$ cat src/rtl/regfile_dual_wr.sv
// Register file with two combinational read ports and two synchronous write
// ports. Port B has priority over port A when both write the same entry.
// Reads see a write made in the same cycle. After reset, a sequential sweep
// loads every entry, and r_ready goes high when the sweep is complete.
module regfile_dual_wr #(
  parameter int DWIDTH    = 32,
  parameter int AWIDTH    = 5,
  parameter int INIT_MODE = 1,
  parameter int ZERO_REG  = 1
) (
  input  logic              r_clk,
  input  logic              r_rst,
  input  logic              r_wr_en_a,
  input  logic [AWIDTH-1:0] r_addr_in_a,
  input  logic [DWIDTH-1:0] r_data_in_a,
  input  logic              r_wr_en_b,
  input  logic [AWIDTH-1:0] r_addr_in_b,
  input  logic [DWIDTH-1:0] r_data_in_b,
  input  logic [AWIDTH-1:0] r_addr_out1,
  input  logic [AWIDTH-1:0] r_addr_out2,
  output logic [DWIDTH-1:0] r_data_out1,
  output logic [DWIDTH-1:0] r_data_out2,
  output logic              r_ready,
  output logic              r_wr_conflict
);

  localparam int DEPTH = 2 ** AWIDTH;

  typedef enum logic {
    ST_INIT = 1'b0,
    ST_RUN  = 1'b1
  } state_e;

  state_e            state_q;
  logic [AWIDTH-1:0] cnt_q;
  logic              ready_q;
  logic              conflict_q;
  logic [DWIDTH-1:0] data_reg [DEPTH];

  // A write to address 0 is discarded when address 0 is hard-wired to zero.
  logic zero_a, zero_b;
  logic wr_a_ok, wr_b_ok;
  logic conflict_d;
  logic [DWIDTH-1:0] init_val;

  assign zero_a  = (ZERO_REG != 0) && (r_addr_in_a == '0);
  assign zero_b  = (ZERO_REG != 0) && (r_addr_in_b == '0);
  assign wr_a_ok = (state_q == ST_RUN) && r_wr_en_a && !zero_a;
  assign wr_b_ok = (state_q == ST_RUN) && r_wr_en_b && !zero_b;

  // The sweep value is the counter zero-extended or truncated to DWIDTH, or all zeros.
  // NOTE: every variable assigned in always_comb gets a default value first,
  // so that no path leaves it unassigned and no latch is inferred.
  always_comb begin
    init_val = '0;
    if (INIT_MODE == 1) begin
      for (int i = 0; i < DWIDTH && i < AWIDTH; i++) init_val[i] = cnt_q[i];
    end
  end

  // A conflict is flagged when both ports write the same address that actually gets stored.
  always_comb begin
    conflict_d = (state_q == ST_RUN) && r_wr_en_a && r_wr_en_b &&
                 (r_addr_in_a == r_addr_in_b) && !zero_a;
  end

  // Control FSM: the INIT sweep counter, the ready flag and the registered conflict pulse.
  // NOTE: sequential state uses non-blocking (<=) assignments so that every
  // flop samples values from before the clock edge.
  always_ff @(posedge r_clk or negedge r_rst) begin
    if (!r_rst) begin
      state_q    <= ST_INIT;
      cnt_q      <= '0;
      ready_q    <= 1'b0;
      conflict_q <= 1'b0;
    end else begin
      case (state_q)
        ST_INIT: begin
          conflict_q <= 1'b0;
          if (cnt_q == '1) begin
            state_q <= ST_RUN;
            ready_q <= 1'b1;
          end else begin
            cnt_q <= cnt_q + 1'b1;
          end
        end
        default: begin
          conflict_q <= conflict_d;
        end
      endcase
    end
  end

  // Array update: the sweep writes during INIT, and ports A then B write during RUN (B wins).
  // NOTE: the storage array has no reset. Only the post-reset sweep
  // initialises it, so it maps onto plain RAM or flops without a reset.
  always_ff @(posedge r_clk) begin
    if (state_q == ST_INIT) begin
      data_reg[cnt_q] <= init_val;
    end else begin
      if (wr_a_ok) data_reg[r_addr_in_a] <= r_data_in_a;
      if (wr_b_ok) data_reg[r_addr_in_b] <= r_data_in_b;
    end
  end

  logic [AWIDTH-1:0] rd_addr [2];
  assign rd_addr[0] = r_addr_out1;
  assign rd_addr[1] = r_addr_out2;

  for (genvar p = 0; p < 2; p++) begin : g_rd
    logic [DWIDTH-1:0] data;

    // Read mux in priority order: zero register, bypass from B, bypass from A, then the array.
    always_comb begin
      data = '0;
      if (state_q == ST_RUN) begin
        if ((ZERO_REG != 0) && (rd_addr[p] == '0))           data = '0;
        else if (r_wr_en_b && (r_addr_in_b == rd_addr[p]))   data = r_data_in_b;
        else if (r_wr_en_a && (r_addr_in_a == rd_addr[p]))   data = r_data_in_a;
        else                                                 data = data_reg[rd_addr[p]];
      end
    end
  end

  assign r_data_out1   = g_rd[0].data;
  assign r_data_out2   = g_rd[1].data;
  assign r_ready       = ready_q;
  assign r_wr_conflict = conflict_q;

endmodule

$ cat config.mk
export PLATFORM = asap7
export DESIGN_NAME = regfile_dual_wr
export DESIGN_NICKNAME = d
export VERILOG_FILES = /design/src/rtl/regfile_dual_wr.sv
export SDC_FILE = /design/constraint.sdc
export NUM_CORES = 2
export LEC_CHECK = 0
export ABC_CLOCK_PERIOD_IN_PS = 715
export BUFFER_PORTS_ARGS = -buffer_cell BUFx2_ASAP7_75t_R
export CAP_MARGIN = 20
export CORE_MARGIN = 1
export CORE_UTILIZATION = 50
export CORNER = BC
export CTS_CLUSTER_SIZE = 14
export DETAILED_ROUTE_END_ITERATION = 6
export HOLD_SLACK_MARGIN = 15.0
export PLACE_DENSITY = 0.67
export SLEW_MARGIN = 20
export SYNTH_ARGS = -nofsm -noshare
export SYNTH_HDL_FRONTEND = slang
export SYNTH_SLANG_ARGS = --single-unit
$ cat constraint.sdc
# times in ps, capacitances in fF
create_clock -name r_clk -period 715 [get_ports r_clk]
set_input_delay 143 -clock r_clk [delete_from_list [all_inputs] [get_ports r_clk]]
set_output_delay 143 -clock r_clk [all_outputs]
set_load 10 [all_outputs]
==> reports/metrics.yaml <==
timing:
  setup_viol: 6
  tightest_slew_ps: 324
  max_freq_mhz: 1330
  relSlewSlack_pct: -1.25
  fin_skew_ps: 10.2
  worst_slack_ps: -35.5
  whs_ps: 36.3
  timing.final.crit_share_pct: 105
  slew_viol_final: 17
  hold_viol: 0
  post-route-min-period_ps: 750
  fin_setup_tns_ps: -144
  rsz0062_at_grt: "no"
cts:
  cts_sinks: 1032
  cts-root-buf: "BUFx16f"
  ctsHoldBuffers: 0
  cts_tree: "built"
  cts_resized: 0
  numCtsBuffers: 83
  clk_pin_slew_ps: 11
  cts_setup_buffers: 0
  cts_max_level: 3
  cts.path.max_buffers: 3
  clk-insertion-delay-late_ps: 82
floorplanning:
  num_rows: 172
  die_area_mm2: 0.00236
  io_pins: 154
  die_w_um: 48.6
  core_mm2: 0.00216
  die_height_um: 48.6
  start_util_pct: 50.2
placement:
  dp.cells: 9155
  gp_congestion: 0.680
  dp_slack_ps: 70.2
  placed_area_mm2: 0.00105
  dp_hpwl_mm: 25.8
  io_buffers: 153
worst_setup_path:
  path_buf_inv: 5
  worst_setup_path_start_kind: "input port"
  critical_path.max_stage_delay_ps: 69
  crit_chain: "BUFx8 > BUFx24 > BUFx24 > BUFx16f > OA211x2 > OA21x2 > OA22x2 > OA22x2 > AO32x1 > BUFx2"
  crit_arrival_ps: 607
  crit_family: "compound AO/OA/AOI/OAI gates"
  cpMaxStageDelayCell: "OA211x2"
  critical_path_class: "input port to output pin"
  crit_path_max_fanout: 103
  required_ps: 572
  critPathCaptureType: "output pin"
yosys:
  synth_ff_type: "DFFHQNx1"
  yosysWarnings: 1
  ys_ff_latch: 1032
  synth_cell_type_count: 47
  synthAdderAreaFrac_pct: 0
  yosysSeqAreaShare_pct: 27.8
  synthCells: 9475
  yosys.area_share.simple_pct: 26.7
  avgSynthCellArea_um2: 0.114
  synth_comb_area_leader: "compound AO/OA/AOI/OAI gates"
  synthXorXnorAreaFrac_pct: 0.252
  synth_compound_area_share_pct: 34.4
  async_reset_ff_share_pct: 0.775
  synth.cell_area_mm2: 0.00108
run_status:
  status: "complete, but fails checks"
  violations: "slew limit, setup timing"
grt:
  grt_pass1_vias: 81100
  grt_max_degree: 119
  groute.usage.overall_pct: 20.4
  overflow: 0
  grt_pass1_wl_mm: 56.8
power:
  leakage_nw: 710
  power_density_mw_per_mm2: 7260
  vdd_drop_max_v: 0.00291
  p_sw_mw: 2.37
  clockPowerShare_pct: 30.8
  power.internal_mw: 5.49
  seq_power_share_pct: 39.9
  swShare_pct: 30.2
  comb_power_share_pct: 29.3
  totalPowerFinal_mw: 7.87
final_layout:
  layout_commonest_cell: "AO21x1"
  final_cell_area_mm2: 0.00108
  regArea_um2: 302
  final_core_util_pct: 50.2
  layout-drive-gt1-share_pct: 27.0
  final_cell_mix: "1,138 x AO21x1, 1,129 x OA211x2, 1,024 x DFFHQNx1, 860 x NAND2x1, 726 x NOR2x1"
  antenna_cells: 0
  layout.nets: 8904
  areaGrowthSynthToFinish_pct: -0.0159
  largest_register_ffs: 1024
  multi_input_area_um2: 665
  n_fill_cell: 11100
  fin_cells: 9253
detailed_routing:
  viasPerCell: 10.7
  wl_m4_mm: 8.43
  num_vias: 99300
  m2Wirelength_mm: 11.8
  wirelength_mm: 42.6
  first_pass_iters: 5
  ant_nets: 0
  route.m3.wl_mm: 19.1
  wl_per_cell_um: 4.60
  drcViolationCount: 0
  drt_iter0_drc: 3236
flow_run:
  cap_viol_max_count: 0
hold_path:
  hp-class: "flip-flop to flip-flop"
## routing by layer
layer / part of all wire, % / vias up / track usage (%)
M4: 20 / 1841 / 10.4
M5: 6.6 / 147 / 8.08
M3: 45 / 11900 / 39.6
M2: 28 / 53000 / 41.6
M1: - / 32400 / -
M7: 0.30 / - / 0.509
M6: 0.53 / 33 / 0.521
## synthesized netlist by cell type, types with 5 or more instances
library cell | count | area share [%]
AO21x1 | 1138 | 9.2
OA211x2 | 1129 | 12
BUFx2 | 1036 | 7.0
DFFHQNx1 | 1024 | 28
NAND2x1 | 862 | 7.0
NOR2x1 | 729 | 5.9
INVx1 | 712 | 2.9
OR4x1 | 478 | 4.5
OR3x1 | 439 | 3.5
AND3x1 | 381 | 3.1
OA21x2 | 351 | 3.3
AO221x1 | 192 | 2.6
AOI21x1 | 186 | 2.0
AND2x2 | 160 | 1.3
OR2x2 | 80 | 0.65
AOI211x1 | 69 | 1.1
OA22x2 | 65 | 0.87
OAI22x1 | 65 | 0.87
BUFx3 | 56 | 0.45
AO32x1 | 48 | 0.52
AO22x1 | 41 | 0.50
AOI22x1 | 40 | 0.54
AO21x2 | 31 | 0.29
BUFx6f | 28 | 0.38
NAND3x1 | 16 | 0.24
AND2x4 | 15 | 0.20
BUFx4f | 14 | 0.15
OAI21x1 | 12 | 0.13
XNOR2x2 | 12 | 0.18
OA33x2 | 10 | 0.13
AND4x1 | 9 | 0.085
DFFASRHQNx1 | 8 | 0.28
OR5x1 | 7 | 0.075
AND5x1 | 5 | 0.054
XOR2x2 | 5 | 0.074
## final cells by class
class,instances,area share (%)
Clock buffer,88,3.35
Clock inverter,3,0.0336
Inverter,713,2.89
Multi-Input combinational cell,6592,61.3
Sequential cell,1032,27.8
Tap cell,431,1.16
Tie cell,8,0.0323
Timing Repair Buffer,386,3.35
## path summary, 6_finish.rpt
path,startpoint,to,slack (ps),cells after the start
min in group asynchronous,r_rst,cnt_q[4],57,1
worst max register to register,state_q,data_reg[19][23],187,7
worst max-delay path,r_addr_out1[0],r_data_out1[5],-35,10
worst min register to register,data_reg[7][16],data_reg[7][16],36,1
worst min-delay path,data_reg[7][16],data_reg[7][16],36,1
max in group asynchronous,r_rst,cnt_q[1],641,1
## worst register-to-register path: stages, from the launching register on
cell and delay, ps:
DFFASRHQNx1 75, INVx2 63, AND4x2 83, BUFx3 69, AND2x2 122, NAND2x1 50
OA211x2 36, AOI21x1 11
## power by group through the flow
stage	clock network [mW]	logic, mW	registers [mW]
CTS	2.40	2.25	3.13
global route	2.47	2.35	3.15
floorplan	0	1.96	3.15
global placement	0	2.22	3.19
finish	2.43	2.30	3.14
detailed placement	0	2.24	3.19
## cell families after synthesis
logic type,after synthesis
buffers and inverters,1850
DFF,1032
AOI/OAI and AO/OA,3386
and+or+nand+nor,3189
xor gates and xnor gates,17
other,1
Note: power is estimated with default switching activity, not from simulation.
